### src/rtl/uart_pkg.sv
// Shared UART definitions: frame geometry, receiver state encoding, parity convention.
package uart_pkg;

  localparam int unsigned UART_DATA_BITS  = 8;
  localparam int unsigned UART_OVERSAMPLE = 16;

  // Receiver FSM states.
  typedef enum logic [2:0] {
    StIdle     = 3'd0,
    StStart    = 3'd1,
    StData     = 3'd2,
    StParity   = 3'd3,
    StStop     = 3'd4,
    StWaitHigh = 3'd5
  } uart_rx_state_e;

  // Even parity: the parity bit makes the XOR of data and parity equal 0.
  function automatic logic even_parity_bit(input logic [UART_DATA_BITS-1:0] data);
    return ^data;
  endfunction

endpackage

### src/rtl/uart_rx_sync.sv
// Two-flop synchronizer for the serial line plus a registered falling-edge pulse
// aligned with the synchronized output.
module uart_rx_sync (
  input  logic clk_i,
  input  logic rst_ni,
  input  logic rx_i,
  output logic rx_s_o,
  output logic fall_o
);

  logic meta_q, rx_s_q, fall_q;
  logic fall_d;

  // Edge fires in the same cycle rx_s first reads 0 after a 1.
  always_comb begin
    fall_d = rx_s_q & ~meta_q;
  end

  // Synchronizer flops idle high so reset never looks like a start edge.
  always_ff @(posedge clk_i or negedge rst_ni) begin
    if (!rst_ni) begin
      meta_q <= 1'b1;
      rx_s_q <= 1'b1;
      fall_q <= 1'b0;
    end else begin
      meta_q <= rx_i;
      rx_s_q <= meta_q;
      fall_q <= fall_d;
    end
  end

  assign rx_s_o = rx_s_q;
  assign fall_o = fall_q;

endmodule

### src/rtl/uart_rx.sv
// UART receiver: start, 8 data bits LSB first, optional even parity, one stop bit,
// 2-of-3 majority vote around mid-bit.
module uart_rx
  import uart_pkg::*;
#(
  parameter int unsigned OVERSAMPLE = UART_OVERSAMPLE,
  parameter bit          PARITY_EN  = 1'b1
) (
  input  logic       clk,
  input  logic       rst_n,
  input  logic       rx,
  output logic [7:0] dataout,
  output logic       rdsig,
  output logic       parity_err,
  output logic       frame_err,
  output logic       busy
);

  localparam int unsigned CntW = $clog2(OVERSAMPLE);
  localparam int unsigned IdxW = $clog2(UART_DATA_BITS);
  localparam int unsigned Half = OVERSAMPLE / 2;
  localparam logic [CntW-1:0] CntS0   = CntW'(Half - 1);
  localparam logic [CntW-1:0] CntS1   = CntW'(Half);
  localparam logic [CntW-1:0] CntDec  = CntW'(Half + 1);
  localparam logic [CntW-1:0] CntLast = CntW'(OVERSAMPLE - 1);
  localparam logic [IdxW-1:0] IdxLast = IdxW'(UART_DATA_BITS - 1);

  logic rx_s, fall;

  uart_rx_sync u_sync (
    .clk_i  (clk),
    .rst_ni (rst_n),
    .rx_i   (rx),
    .rx_s_o (rx_s),
    .fall_o (fall)
  );

  uart_rx_state_e state_q, state_d;
  logic [CntW-1:0] cnt_q, cnt_d;
  logic [IdxW-1:0] bit_idx_q, bit_idx_d;
  logic [UART_DATA_BITS-1:0] shift_q, shift_d;
  logic [1:0] samp_q, samp_d;
  logic par_err_q, par_err_d;
  logic [7:0] dataout_q, dataout_d;
  logic rdsig_q, rdsig_d, parity_err_q, parity_err_d;
  logic frame_err_q, frame_err_d, busy_q, busy_d;
  logic vote, in_bit, cnt_last, at_dec;

  // Majority of the samples at Half-1, Half and the current one at Half+1.
  assign vote     = (samp_q[1] & samp_q[0]) | (samp_q[1] & rx_s) | (samp_q[0] & rx_s);
  assign in_bit   = (state_q == StStart) || (state_q == StData) ||
                    (state_q == StParity) || (state_q == StStop);
  assign cnt_last = (cnt_q == CntLast);
  assign at_dec   = (cnt_q == CntDec);

  // Next-state and registered-output computation.
  always_comb begin
    state_d      = state_q;
    cnt_d        = cnt_q;
    bit_idx_d    = bit_idx_q;
    shift_d      = shift_q;
    samp_d       = samp_q;
    par_err_d    = par_err_q;
    dataout_d    = dataout_q;
    rdsig_d      = 1'b0;
    parity_err_d = parity_err_q;
    frame_err_d  = frame_err_q;
    busy_d       = busy_q;

    if (in_bit) begin
      cnt_d = cnt_last ? '0 : cnt_q + CntW'(1);
      if (cnt_q == CntS0) samp_d[1] = rx_s;
      if (cnt_q == CntS1) samp_d[0] = rx_s;
    end

    unique case (state_q)
      StIdle: begin
        if (fall) begin
          state_d   = StStart;
          // The edge cycle itself is sub-sample 0 of the start bit.
          cnt_d     = CntW'(1);
          bit_idx_d = '0;
          busy_d    = 1'b1;
        end
      end
      StStart: begin
        if (at_dec && vote) begin
          state_d = StIdle;
          cnt_d   = '0;
          busy_d  = 1'b0;
        end else if (cnt_last) begin
          state_d = StData;
        end
      end
      StData: begin
        if (at_dec) shift_d[bit_idx_q] = vote;
        if (cnt_last) begin
          bit_idx_d = bit_idx_q + IdxW'(1);
          if (bit_idx_q == IdxLast) state_d = PARITY_EN ? StParity : StStop;
        end
      end
      StParity: begin
        if (at_dec) par_err_d = even_parity_bit(shift_q) ^ vote;
        if (cnt_last) state_d = StStop;
      end
      StStop: begin
        if (at_dec) begin
          dataout_d    = shift_q;
          parity_err_d = PARITY_EN ? par_err_q : 1'b0;
          frame_err_d  = ~vote;
          rdsig_d      = 1'b1;
          cnt_d        = '0;
          // Good stop returns early so a back-to-back start edge is caught.
          if (vote) begin
            state_d = StIdle;
            busy_d  = 1'b0;
          end else begin
            state_d = StWaitHigh;
          end
        end
      end
      StWaitHigh: begin
        if (rx_s) begin
          state_d = StIdle;
          busy_d  = 1'b0;
        end
      end
      default: begin
        state_d = StIdle;
        busy_d  = 1'b0;
      end
    endcase
  end

  // State and output registers.
  always_ff @(posedge clk or negedge rst_n) begin
    if (!rst_n) begin
      state_q      <= StIdle;
      cnt_q        <= '0;
      bit_idx_q    <= '0;
      shift_q      <= '0;
      samp_q       <= '0;
      par_err_q    <= 1'b0;
      dataout_q    <= '0;
      rdsig_q      <= 1'b0;
      parity_err_q <= 1'b0;
      frame_err_q  <= 1'b0;
      busy_q       <= 1'b0;
    end else begin
      state_q      <= state_d;
      cnt_q        <= cnt_d;
      bit_idx_q    <= bit_idx_d;
      shift_q      <= shift_d;
      samp_q       <= samp_d;
      par_err_q    <= par_err_d;
      dataout_q    <= dataout_d;
      rdsig_q      <= rdsig_d;
      parity_err_q <= parity_err_d;
      frame_err_q  <= frame_err_d;
      busy_q       <= busy_d;
    end
  end

  assign dataout    = dataout_q;
  assign rdsig      = rdsig_q;
  assign parity_err = parity_err_q;
  assign frame_err  = frame_err_q;
  assign busy       = busy_q;

endmodule
### config.mk
export PLATFORM = ihp-sg13g2
export DESIGN_NAME = uart_rx
export DESIGN_NICKNAME = d
export VERILOG_FILES = /design/src/rtl/uart_pkg.sv /design/src/rtl/uart_rx_sync.sv /design/src/rtl/uart_rx.sv
export SDC_FILE = /design/constraint.sdc
export NUM_CORES = 1
export LEC_CHECK = 0
export BUFFER_PORTS_ARGS = -buffer_cell sg13g2_buf_2
export CAP_MARGIN = 15
export CORE_MARGIN = 25
export CORE_UTILIZATION = 45
export CTS_BUF_LIST = sg13g2_buf_4 sg13g2_buf_8
export DETAILED_ROUTE_END_ITERATION = 8
export GPL_TIMING_DRIVEN = 0
export PLACE_DENSITY = 0.7
export SYNTH_ARGS = -nofsm -noshare
export SYNTH_HDL_FRONTEND = slang
export SYNTH_HIERARCHICAL = 1
export SYNTH_SLANG_ARGS = --single-unit
### constraint.sdc
create_clock -name clk -period 1.2 [get_ports clk]
set_clock_uncertainty 0.1 [all_clocks]
set_input_delay 0.06 -clock clk [delete_from_list [all_inputs] [get_ports clk]]
set_output_delay 0.06 -clock clk [all_outputs]
set_load 0.01 [all_outputs]
# Word level (Yosys, flattened, before mapping)
# Cells that the tools add are included.
[totals]
out_inout_bits = 12
regBits = 36
elab_cells = 95
[classes]
reduce_logical = 17
muxes = 30
eq_ne = 19
n_lt_le_gt_ge = 2
n_addsub = 2
bitwise_logic = 10
[ops]
columns = ["operator", "n"]
rows = [
  ["$mux 3", 11],
  ["$mux 4", 5],
  ["$pmux 3 s6", 1],
  ["$eq 4x4->1 const B", 3],
  ["$pmux 4 s3", 1],
  ["$reduce_and 2->1", 5],
  ["$eq 3x3->1 const B", 3],
  ["$bwmux 8", 1],
  ["$mux 1", 8],
  ["$ne 2x1->1 const B", 4],
  ["$ne 2x2->1 const B", 4],
  ["$reduce_xor 8->1", 1],
  ["$reduce_and 7->1", 1],
  ["$eq 3x2->1 const B", 2],
  ["$pmux 3 s2", 1],
  ["$reduce_and 6->1", 1],
  ["$pmux 1 s5", 1],
  ["$add 4x1->4 const B", 1],
  ["$and 1x1->1", 4],
  ["$eq 4x3->1 const B", 1],
  ["$lt 3x4->1 const B", 1],
  ["$add 3x1->3 const B", 1],
  ["$demux 1 s3", 1],
  ["$eq 3x1->1 const B", 1],
  ["other kinds (11)", 17],
]

# Depth between registers and ports, before layout
# Gate-level depths: netlist of the first run.
[depth]
word_depth = 7
mapped_depth = 7

# Hierarchy
# The synthesis of the first run kept the hierarchy.
[by_module_without_submodules]
columns = ["module", "cells_each", "instances", "area_each_um2"]
rows = [
  ["uart_rx", 170, 1, 3164.3],
  ["uart_rx_sync", 6, 1, 170.6],
]

# Worst setup path before layout of the first run
# No wires, ideal clock.
[synth_timing]
kind = "register -> register"
startpoint = "register cnt_q[2]"
endpoint = "register shift_q[0]"
path_stages_with_launch = 6
setup_slack_ps = 100
t_arrival_ps = 878
cell_sequence = "dfrbpq_1 > nand2b_2 > nor2_2 > nand3b_1 > nor3_1 > mux2_1"
[synth_via]
elab_chain_len = 2
[synth_lines]
columns = ["element", "line", "rtl"]
rows = [
  ["from (decl)", "uart_rx.sv:39", "logic [CntW-1:0] cnt_q, cnt_d;"],
  ["from (signal assigned)", "uart_rx.sv:151", "cnt_q <= cnt_d;"],
  ["$eq 4x4->1", "uart_rx.sv:54", "assign at_dec = (cnt_q == CntDec);"],
  ["$reduce_and 2->1 (no source line)", "n/a", ""],
  ["to (signal assigned)", "uart_rx.sv:153", "shift_q <= shift_d;"],
  ["to (decl)", "uart_rx.sv:41", "logic [UART_DATA_BITS-1:0] shift_q, shift_d;"],
]
# No other way between the ends.
# A chain may end at the register's enable or synchronous reset.

# Final worst setup path of the first run
[layout_timing]
startpoint = "register cnt_q[2]"
endpoint = "register bit_idx_q[1]"
[layout_via]
elab_chain_len = 3
[layout_lines]
columns = ["element", "line", "rtl"]
rows = [
  ["$eq 4x4->1", "uart_rx.sv:53", "assign cnt_last = (cnt_q == CntLast);"],
  ["$ne 2x2->1 (no source line)", "n/a", ""],
  ["$reduce_and 3->1 (no source line)", "n/a", ""],
  ["to (signal assigned)", "uart_rx.sv:152", "bit_idx_q <= bit_idx_d;"],
  ["to (decl)", "uart_rx.sv:40", "logic [IdxW-1:0] bit_idx_q, bit_idx_d;"],
]
# No other way between the ends.

==> impl_metrics.tcl, run 1 <==
set metrics [dict create \
    synth_top_cells_by_count "36 x sg13g2_dfrbpq_1, 22 x sg13g2_mux2_1, 17 x sg13g2_nor2_1, 12 x sg13g2_nand2_1" \
    final_replace_weighted_congestion 0.4410 \
    synthDominantAreaCellType "sg13g2_dfrbpq_1" \
    initial_utilization_pct 46.94 \
    timing.critical_path.from_type "flip-flop" \
    synth-seq-area-share_pct 52.88 \
    nets 249 \
    worstPathCellList "buf_1 > nand4_1 > buf_4 > nor3_2 > nand2_1 > xor2_1 > nor2_1" \
    ir_drop_mv 7.367 \
    worst-slew-pin-transition_ns 0.2193 \
    insertion_delay_ns 0.23 \
    rsz0062_at_grt "true" \
    initialDrtViolationCount 167 \
    power.leakage_nw 214.0 \
    avgSynthCellArea_sq_um 18.95 \
    clock_tree_from_tritoncts "built" \
    core_area_sq_mm 0.007105 \
    grt_first_pass_wirelength_mm 9.273 \
    totalWireLength_mm 5.952 \
    synth.lib_cells_used.distinct 29 \
    fin_crit_ns 1.171 \
    drv_fanout 0 \
    drt-vias-per-instance 6.246 \
    pwr_density_cell_mw_per_mm2 905.4 \
    crit_path_top_delay_cell "sg13g2_dfrbpq_2" \
    drc_violations 0 \
    antenna_cells_inserted 0 \
    cts.sinks 36 \
    drive_gt1_share_pct 26.21 \
    worstPathMaxFanout 4 \
    place.port_buffers 14 \
    drt-wirelength-per-cell_um 24.00 \
    yosys.cell_count.top_type "sg13g2_dfrbpq_1" \
    synth-main-ff-cell "sg13g2_dfrbpq_1" \
    root_driver "sg13g2_buf_4" \
    chipWidth_um 136.1 \
    final-max-slew-violation-count 0 \
    clk_transition_reported_paths_ns 0.04 \
    finalSetupTns_ns 0 \
    timing_hold_violations_final 0 \
    die_ar_sq_mm 0.01852 \
    via_count_of_the_first_global_routing_pass 1488 \
    numCtsBuffers 9 \
    timing.final.ws_setup_ns 0.02944 \
    groute.usage.overall_pct 4.603 \
    grt_max_degree 9 \
    grt.overflow.total 0 \
    final-setup-viol-count 0 \
    worstHoldPathType "reg2reg" \
    antenna_left 0 \
    post-route-util_pct 57.33 \
    criticalPathCategory "reg2reg" \
    status "complete, no violations" \
    yosys_warnings 4 \
    achievable_frequency_mhz 854.3 \
    number_of_antenna_violations_at_the_first_check_in_global_routing 0 \
    critical_path_arrival_ns 1.18 \
    cts-root-to-sink-buffers 2 \
    postSynthCellCount 176 \
    cap_viol_max_count 0 \
    pin_count 15 \
    synth_fp_nets 179 \
    post-place-ws_ns -0.3929 \
    timing.critical_path.to_type "flip-flop" \
    placementRows 22 \
    netlist_area_sq_mm 0.003335 \
    synth_largest_type_area_fraction_pct 52.88 \
    max_stage_delay_ns 0.20 \
    dp_hpwl_mm 4.045 \
    number_of_iterations_in_the_first_detailed_routing_pass 4 \
    period_share_pct 97.55 \
    tapCellCount 0 \
    required_ns 1.21 \
    syn_to_final_growth_pct 22.14 \
    floorplan.die.height_um 136.1 \
    postSynthRegisterBits 36 \
    slew-limit-headroom_pct 91.26 \
    fin_hold_ws_ns 0.1105 \
    total_number_of_vias 1549 \
    synthTopCellsByArea "sg13g2_dfrbpq_1 53%, sg13g2_mux2_1 12%, sg13g2_xnor2_1 4.8%, sg13g2_nor2_1 3.7%, sg13g2_a21oi_1 3.0%" \
    ctsHtreeMaxLevel 3 \
]
==> final timing paths <==
path,end,startpoint,slack [ns],depth (start not counted)
hold reg to reg,u_sync/rx_s_o,u_sync/meta_q,0.11,0
max in group asynchronous,dataout[2],rst_n,0.45,4
hold / removal,u_sync/rx_s_o,u_sync/meta_q,0.11,0
min in group asynchronous,cnt_q[2],rst_n,0.22,3
setup / recovery,bit_idx_q[1],cnt_q[2],0.03,7
setup reg to reg,bit_idx_q[1],cnt_q[2],0.03,7
==> sequential cells by signal, indices dropped and copies added (netlist names) <==
signal,cells
frame_err,1
bit_idx_q,3
cnt_q,4
u_sync/rx_s_o,1
shift_q,8
samp_q,2
u_sync/fall_o,1
state_q,3
busy,1
rdsig,1
par_err_q,1
parity_err,1
dataout,8
u_sync/meta_q,1
==> cell families after synthesis <==
logic type | after synthesis | share of synthesized area [%]
simple gates | 63 | 17.19
flops | 36 | 52.88
compound gates | 26 | 7.563
mux | 22 | 11.97
buf+inv | 16 | 4.733
xor+xnor | 13 | 5.658
==> area by class of cell <==
| type | count | area [sq um] |
|---|---|---|
| fillers | 369 | 3032 |
| flip-flops and latches | 36 | 1774 |
| multi-input cells | 124 | 1464 |
| repair buffers | 61 | 571.5 |
| clock buffers | 9 | 130.6 |
| inverters | 10 | 56.25 |
| plain buffers | 4 | 54.43 |
| clock inverters | 4 | 21.77 |
==> routing by layer <==
metal	wire (um)	vias to the layer above	part of all wire, %	global-route usage (%)
Metal1	-	772	-	-
Metal2	3262	714	55	13.17
Metal3	2456	63	41	6.086
Metal4	233	0	3.9	0
Metal5	0	-	0	0
==> through the flow <==
stage               instance area [sq um]  instances  total power [W]
floorplan                            3335        176         0.002636
global placement                     3462        190         0.002775
detailed placement                   3542        201         0.002839
CTS                                  3915        233         0.003509
global route                         4073        248         0.003871
finish                               4073        248         0.003688
==> placed cells by master (no fill, tap or decap), drive strengths merged <==
cell type,count
or3,1
mux2,22
a21o,3
dfrbpq,36
xor2,2
nor4,2
nor2b,1
inv,14
nor2,19
dlygate4sd3,1
nor3,10
nand3b,3
nand2b,5
buf,73
and3,1
nand3,7
o21ai,11
nand4,1
nand2,12
xnor2,11
a221oi,1
or2,1
a21oi,11
==> critical path: cells and delay by family (launching register included) <==
family | cells | cell delay [ns]
DFF | 1 | 0.20
buffers and inverters | 2 | 0.22
xor gates and xnor gates | 1 | 0.11
and+or+nand+nor | 4 | 0.41
==> where the power goes <==
part	internal [W]	total [W]	switching, W
logic	0.000553	0.00112	0.000567
registers	0.00190	0.00201	0.000103
clock network	0.000284	0.000562	0.000278
total	0.00274	0.00369	0.000948
==> timing repair <==
| item | 4_1_cts | 5_1_grt |
|---|---|---|
| setup buffers | 18 | 17 |
| gates resized for setup | 17 | 17 |
| hold endpoints to repair | 1 | 0 |
| hold buffers | 1 | 0 |
| pin swaps | 7 | 9 |
| endpoints found under the setup margin | 26 | 29 |
No activity file was read; power rests on OpenSTA's default activity.
==> run 2, diff against run 1 <==
--- a/config.mk
+++ b/config.mk
@@ -13,6 +13,7 @@
 export DETAILED_ROUTE_END_ITERATION = 8
 export GPL_TIMING_DRIVEN = 0
 export PLACE_DENSITY = 0.7
+export RECOVER_POWER = 100
 export SYNTH_ARGS = -nofsm -noshare
 export SYNTH_HDL_FRONTEND = slang
 export SYNTH_HIERARCHICAL = 1
==> constraint.sdc (replaced) <==
create_clock -name clk -period 1.2 [get_ports clk]
set_clock_uncertainty 0.1 [all_clocks]
set_input_delay 0.06 -clock clk [delete_from_list [all_inputs] [get_ports clk]]
set_output_delay 0.06 -clock clk [all_outputs]
set_load 0.02 [all_outputs]
==> run 2 against run 1 <==
Effect of this change: first-iteration DRC count increased by 22%; clock-buffer cell count unchanged; die area unchanged; final cell count unchanged; critical path depth unchanged; worst hold slack unchanged; cell area decreased by 0.53%; power about the same; sequential share of layout area increased by 0.23 points; critical path type unchanged; highest routed layer unchanged.
==> impl_metrics.tcl, run 2 (same netlist as run 1, synthesis figures left out) <==
set metrics [dict create \
    critical_path_arrival_ns 1.18 \
    rsz0062_at_grt "true" \
    drt-wirelength-per-cell_um 23.88 \
    syn_to_final_growth_pct 21.49 \
    place.port_buffers 14 \
    internal-power_w 0.002737 \
    final_replace_weighted_congestion 0.4410 \
    final-setup-viol-count 0 \
    power.clock.fraction_pct 15.2 \
    numCtsBuffers 9 \
    final-max-slew-violation-count 0 \
    power_frac_comb_pct 30.4 \
    required_ns 1.21 \
    clock_tree_from_tritoncts "built" \
    number_of_iterations_in_the_first_detailed_routing_pass 4 \
    total_number_of_vias 1536 \
    worstPathMaxFanout 4 \
    achievable_frequency_mhz 852.6 \
    total_power_w 0.003691 \
    cts-root-to-sink-buffers 2 \
    pin_count 15 \
    number_of_antenna_violations_at_the_first_check_in_global_routing 0 \
    worstPathCellList "buf_1 > nand4_1 > buf_4 > nor3_2 > nand2_1 > xor2_1 > nor2_1" \
    fin_crit_ns 1.173 \
    place.detailed.instances 201 \
    tapCellCount 0 \
    chipWidth_um 136.1 \
    grt_first_pass_wirelength_mm 9.273 \
    post-route-util_pct 57.02 \
    cpLargestDelayFamily "simple AND/OR/NAND/NOR gates" \
    timing.critical_path.buf_inv 2 \
    grt.overflow.total 0 \
    timing.critical_path.to_type "flip-flop" \
    floorplan.die.height_um 136.1 \
    timing.critical_path.from_type "flip-flop" \
    mostFrequentLayoutCells "46 x sg13g2_buf_1, 30 x sg13g2_dfrbpq_1, 22 x sg13g2_mux2_1" \
    insertion_delay_ns 0.23 \
    dp_hpwl_mm 4.045 \
    pwr_density_cell_mw_per_mm2 910.9 \
    drt-vias-per-instance 6.194 \
    share_seq_of_total_power_pct 54.3 \
    drive_gt1_share_pct 21.37 \
    totalWireLength_mm 5.922 \
    groute.usage.overall_pct 4.603 \
    clk_transition_reported_paths_ns 0.04 \
    antenna_cells_inserted 0 \
    fin_hold_ws_ns 0.1105 \
    cap_viol_max_count 0 \
    timing_hold_violations_final 0 \
    grt_max_degree 9 \
    drc_violations 0 \
    die_ar_sq_mm 0.01852 \
    switching_share_pct 25.84 \
    nets 249 \
    switching_power_w 0.0009535 \
    status "complete, no violations" \
    crit_path_top_delay_cell "sg13g2_dfrbpq_2" \
    worstHoldPathType "reg2reg" \
    max_stage_delay_ns 0.20 \
    core_area_sq_mm 0.007105 \
    commonest_non_fill_non_tap_cell_in_the_layout "sg13g2_buf_1" \
    via_count_of_the_first_global_routing_pass 1488 \
    criticalPathCategory "reg2reg" \
    initial_utilization_pct 46.94 \
    cts.sinks 36 \
    period_share_pct 97.74 \
    fin_cells 248 \
    antenna_left 0 \
    initialDrtViolationCount 204 \
    finalSetupTns_ns 0 \
    ctsHtreeMaxLevel 3 \
    drv_fanout 0 \
    layout.filler_cells 375 \
    placementRows 22 \
    root_driver "sg13g2_buf_4" \
    power.leakage_nw 213.7 \
    slew-limit-headroom_pct 91.20 \
    ir_drop_mv 7.174 \
    worst-slew-pin-transition_ns 0.2207 \
]
-- run 2: changes by cell type in the layout (fill, tap and decap cells not counted) --
| cell | before | now |
|---|---|---|
| sg13g2_buf_1 | 34 | 46 |
| sg13g2_buf_2 | 24 | 12 |
-- run 2: worst paths after layout --
check | startpoint | endpoint | slack [ns] | cells after the start
worst max-delay path | cnt_q[2] | bit_idx_q[1] | 0.03 | 7
worst min-delay path | u_sync/meta_q | u_sync/rx_s_o | 0.11 | 0
worst max register to register | cnt_q[2] | bit_idx_q[1] | 0.03 | 7
worst min register to register | u_sync/meta_q | u_sync/rx_s_o | 0.11 | 0
max in group asynchronous | rst_n | dataout[2] | 0.45 | 4
min in group asynchronous | rst_n | cnt_q[2] | 0.23 | 3
-- run 2: repair_timing --
| item | CTS | global route |
|---|---|---|
| setup buffers | 18 | 17 |
| resized for setup | 17 | 17 |
| endpoints found under the setup margin | 26 | 29 |
| hold buffers | 1 | 0 |
| pin swaps | 7 | 9 |
| endpoints found under the hold margin | 1 | 0 |
-- run 2: layer usage --
layer	track usage, %	up-vias	wire length, um
Metal3	6.086	58	2428
Metal4	0	0	218
Metal5	0	-	0
Metal2	13.17	706	3275
Metal1	-	772	-
-- run 2: power groups by stage --
| stage | clock [W] | sequential (W) | combinational (W) |
|---|---|---|---|
| after floorplan | 0 | 0.00199 | 0.000648 |
| after global placement | 0 | 0.00200 | 0.000780 |
| after detailed placement | 0 | 0.00201 | 0.000835 |
| after CTS | 0.000572 | 0.00199 | 0.000949 |
| after global routing | 0.000624 | 0.00203 | 0.00122 |
| final | 0.000563 | 0.00201 | 0.00112 |
-- run 2: per-stage QoR --
step | area, sq um | setup WS (ns)
floorplan | 3335 | 0.09985
global placement | 3462 | -0.04195
detailed placement | 3542 | -0.3929
CTS | 3915 | 0.0003033
global route | 4052 | -0.05402
finish | 4052 | 0.02710
-- run 2: area by class of cell --
| cell class | instances | area [sq um] | area share (%) |
|---|---|---|---|
| multi-input cells | 124 | 1464 | 36.14 |
| repair buffers | 61 | 549.8 | 13.57 |
| plain buffers | 4 | 54.43 | 1.343 |
| flip-flops and latches | 36 | 1774 | 43.80 |
| clock inverters | 4 | 21.77 | 0.5374 |
| inverters | 10 | 56.25 | 1.388 |
| clock buffers | 9 | 130.6 | 3.224 |
==> run 3, diff against run 2 <==
--- a/config.mk
+++ b/config.mk
@@ -8,11 +8,10 @@
 export BUFFER_PORTS_ARGS = -buffer_cell sg13g2_buf_2
 export CAP_MARGIN = 15
 export CORE_MARGIN = 25
-export CORE_UTILIZATION = 45
-export CTS_BUF_LIST = sg13g2_buf_4 sg13g2_buf_8
+export CORE_UTILIZATION = 55
 export DETAILED_ROUTE_END_ITERATION = 8
 export GPL_TIMING_DRIVEN = 0
-export PLACE_DENSITY = 0.7
+export PLACE_DENSITY = 0.82
 export RECOVER_POWER = 100
 export SYNTH_ARGS = -nofsm -noshare
 export SYNTH_HDL_FRONTEND = slang
==> run 3 against run 2 <==
Effect of this change: the flow now finishes with violations (setup timing); register-to-register slack got worse by 0.04 ns; die area shrank 12%; sequential share of layout area rose by 0.78 points; non-clock buffer count fell by 10; critical path depth decreased by 1; power fell by 1.7%; sequential power hardly changed; critical endpoint is now shift_q[1].
==> impl_metrics.tcl, run 3 (same netlist as run 1, synthesis figures left out) <==
set metrics [dict create \
    status "finished, violations left" \
    failed_checks "setup timing" \
    initialDrtViolationCount 154 \
    criticalPathCategory "reg2reg" \
    antenna_left 0 \
    cts.sinks 36 \
    final-max-slew-violation-count 0 \
    die_ar_sq_mm 0.01635 \
    post-route-util_pct 68.14 \
    totalWireLength_mm 5.808 \
    rsz0062_at_grt "true" \
    drc_violations 0 \
    core_area_sq_mm 0.005842 \
    grt.overflow.total 0 \
    mostFrequentLayoutCells "42 x sg13g2_buf_1, 30 x sg13g2_dfrbpq_1, 22 x sg13g2_mux2_1" \
    floorplan.die.height_um 127.9 \
    dp_hpwl_mm 3.780 \
    cts-root-to-sink-buffers 2 \
    commonest_non_fill_non_tap_cell_in_the_layout "sg13g2_buf_1" \
    nets 239 \
    cpLargestDelayFamily "simple AND/OR/NAND/NOR gates" \
    power_frac_comb_pct 29.0 \
    power.leakage_nw 143.3 \
    fin_crit_ns 1.217 \
    chipWidth_um 127.9 \
    final_replace_weighted_congestion 0.4629 \
    worstPathMaxFanout 4 \
    drt-wirelength-per-cell_um 24.40 \
    final-setup-viol-count 1 \
    required_ns 1.20 \
    antenna_cells_inserted 0 \
    placementRows 20 \
    via_count_of_the_first_global_routing_pass 1479 \
    internal-power_w 0.002702 \
    timing.final.ws_setup_ns -0.01731 \
    worstHoldPathType "in2async" \
    groute.usage.overall_pct 5.036 \
    r2r-end "shift_q[1]" \
    worst_case_reg_to_reg_path_depth 6 \
    grt_max_degree 9 \
    power.clock.fraction_pct 15.3 \
    timing_hold_violations_final 0 \
    clock_tree_from_tritoncts "built" \
    cap_viol_max_count 0 \
    worstSetupEndpoint "shift_q[1]" \
    ir_drop_mv 7.757 \
    cp.depth 6 \
    crit_path_top_delay_cell "sg13g2_dfrbpq_2" \
    worst_r2r_startpoint "cnt_q[1]" \
    timing.critical_path.from_type "flip-flop" \
    switching_power_w 0.0009251 \
    numCtsBuffers 9 \
    share_seq_of_total_power_pct 55.7 \
    critical_path_arrival_ns 1.22 \
    number_of_iterations_in_the_first_detailed_routing_pass 4 \
    drv_fanout 0 \
    worstPathCellList "nand2b_2 > nor2_2 > nand3_1 > buf_1 > nor3_2 > mux2_1" \
    pwr_density_cell_mw_per_mm2 911.3 \
    grt_first_pass_wirelength_mm 8.985 \
    regToRegSetupSlack_ns -0.02 \
    achievable_frequency_mhz 821.5 \
    drive_gt1_share_pct 19.33 \
    number_of_antenna_violations_at_the_first_check_in_global_routing 0 \
    fin_cells 238 \
    slew-limit-headroom_pct 90.74 \
    timing.critical_path.buf_inv 1 \
    switching_share_pct 25.50 \
    root_driver "sg13g2_buf_4" \
    place.detailed.instances 201 \
    worstSetupStartpoint "cnt_q[1]" \
    period_share_pct 101.4 \
    worst-slew-pin-transition_ns 0.2322 \
    layout.filler_cells 260 \
    initial_utilization_pct 57.08 \
    clk_transition_reported_paths_ns 0.04 \
    max_stage_delay_ns 0.21 \
    place.port_buffers 14 \
    timing.critical_path.to_type "flip-flop" \
    insertion_delay_ns 0.22 \
    syn_to_final_growth_pct 19.37 \
    ctsHtreeMaxLevel 3 \
    pin_count 15 \
    tapCellCount 0 \
    drt-vias-per-instance 6.286 \
    total_number_of_vias 1496 \
]
-- run 3: changes by cell type in the layout (fill, tap and decap cells not counted) --
| cell | before | now |
|---|---|---|
| sg13g2_buf_2 | 12 | 6 |
| sg13g2_buf_1 | 46 | 42 |
| sg13g2_nor2_1 | 9 | 11 |
| sg13g2_nor2_2 | 10 | 8 |
| sg13g2_nor3_1 | 8 | 6 |
| sg13g2_nor3_2 | 2 | 4 |
| sg13g2_buf_4 | 11 | 10 |
| sg13g2_buf_8 | 3 | 4 |
| sg13g2_nand2_1 | 11 | 12 |
| sg13g2_nand2_2 | 1 | 0 |
-- run 3: routing by layer --
layer | up-vias | wire length (um) | global-route usage, %
Metal2 | 688 | 3049 | 13.35
Metal5 | - | 0 | 0
Metal3 | 54 | 2457 | 7.423
Metal4 | 0 | 301 | 0.08688
Metal1 | 754 | - | -
-- run 3: cell type report --
class | instances | area (sq um) | share of cell area (%)
multi-input combinational | 124 | 1468 | 36.87
buffer | 4 | 54.43 | 1.367
timing repair buffer | 51 | 475.4 | 11.94
inverter | 10 | 56.25 | 1.413
sequential | 36 | 1774 | 44.58
clock buffer | 9 | 130.6 | 3.282
clock inverter | 4 | 21.77 | 0.5469
-- run 3: how the worst min path moves through the flow --
stage               startpoint             to  slack, ns  cells after the start
floorplan                   rx  u_sync/meta_q       0.01                      1
global placement            rx  u_sync/meta_q       0.07                      2
detailed placement          rx  u_sync/meta_q       0.07                      2
CTS                      rst_n     shift_q[7]       0.06                      2
global route             rst_n     shift_q[7]       0.11                      2
finish                   rst_n     shift_q[7]       0.09                      2
-- run 3: timing repair --
item,in CTS,in global routing
endpoints found under the hold margin,1,0
setup buffers,15,10
setup endpoints to repair,29,29
hold buffers,1,0
gates resized for setup,13,16
pin swaps,8,10
-- run 3: stage by stage --
step / hold WS, ns / total power, W / cell area [sq um] / setup TNS, ns / setup WS [ns]
6_report: 0.08798 / 0.003628 / 3981 / -0.01731 / -0.01731
5_1_grt: 0.1132 / 0.003810 / 3981 / -0.4861 / -0.07372
4_1_cts: 0.06048 / 0.003474 / 3866 / 0 / 0.001082
3_5_place_dp: 0.07090 / 0.002839 / 3542 / -5.134 / -0.4048
3_3_place_gp: 0.07083 / 0.002773 / 3462 / -0.09601 / -0.01746
2_1_floorplan: 0.01084 / 0.002642 / 3335 / 0 / 0.09985
-- run 3: power by group through the flow --
stage	sequential (W)	combinational [W]	clock [W]
finish	0.00202	0.00105	0.000554
global route	0.00204	0.00115	0.000621
CTS	0.00199	0.000910	0.000570
detailed placement	0.00201	0.000828	0
global placement	0.00200	0.000771	0
floorplan	0.00199	0.000648	0
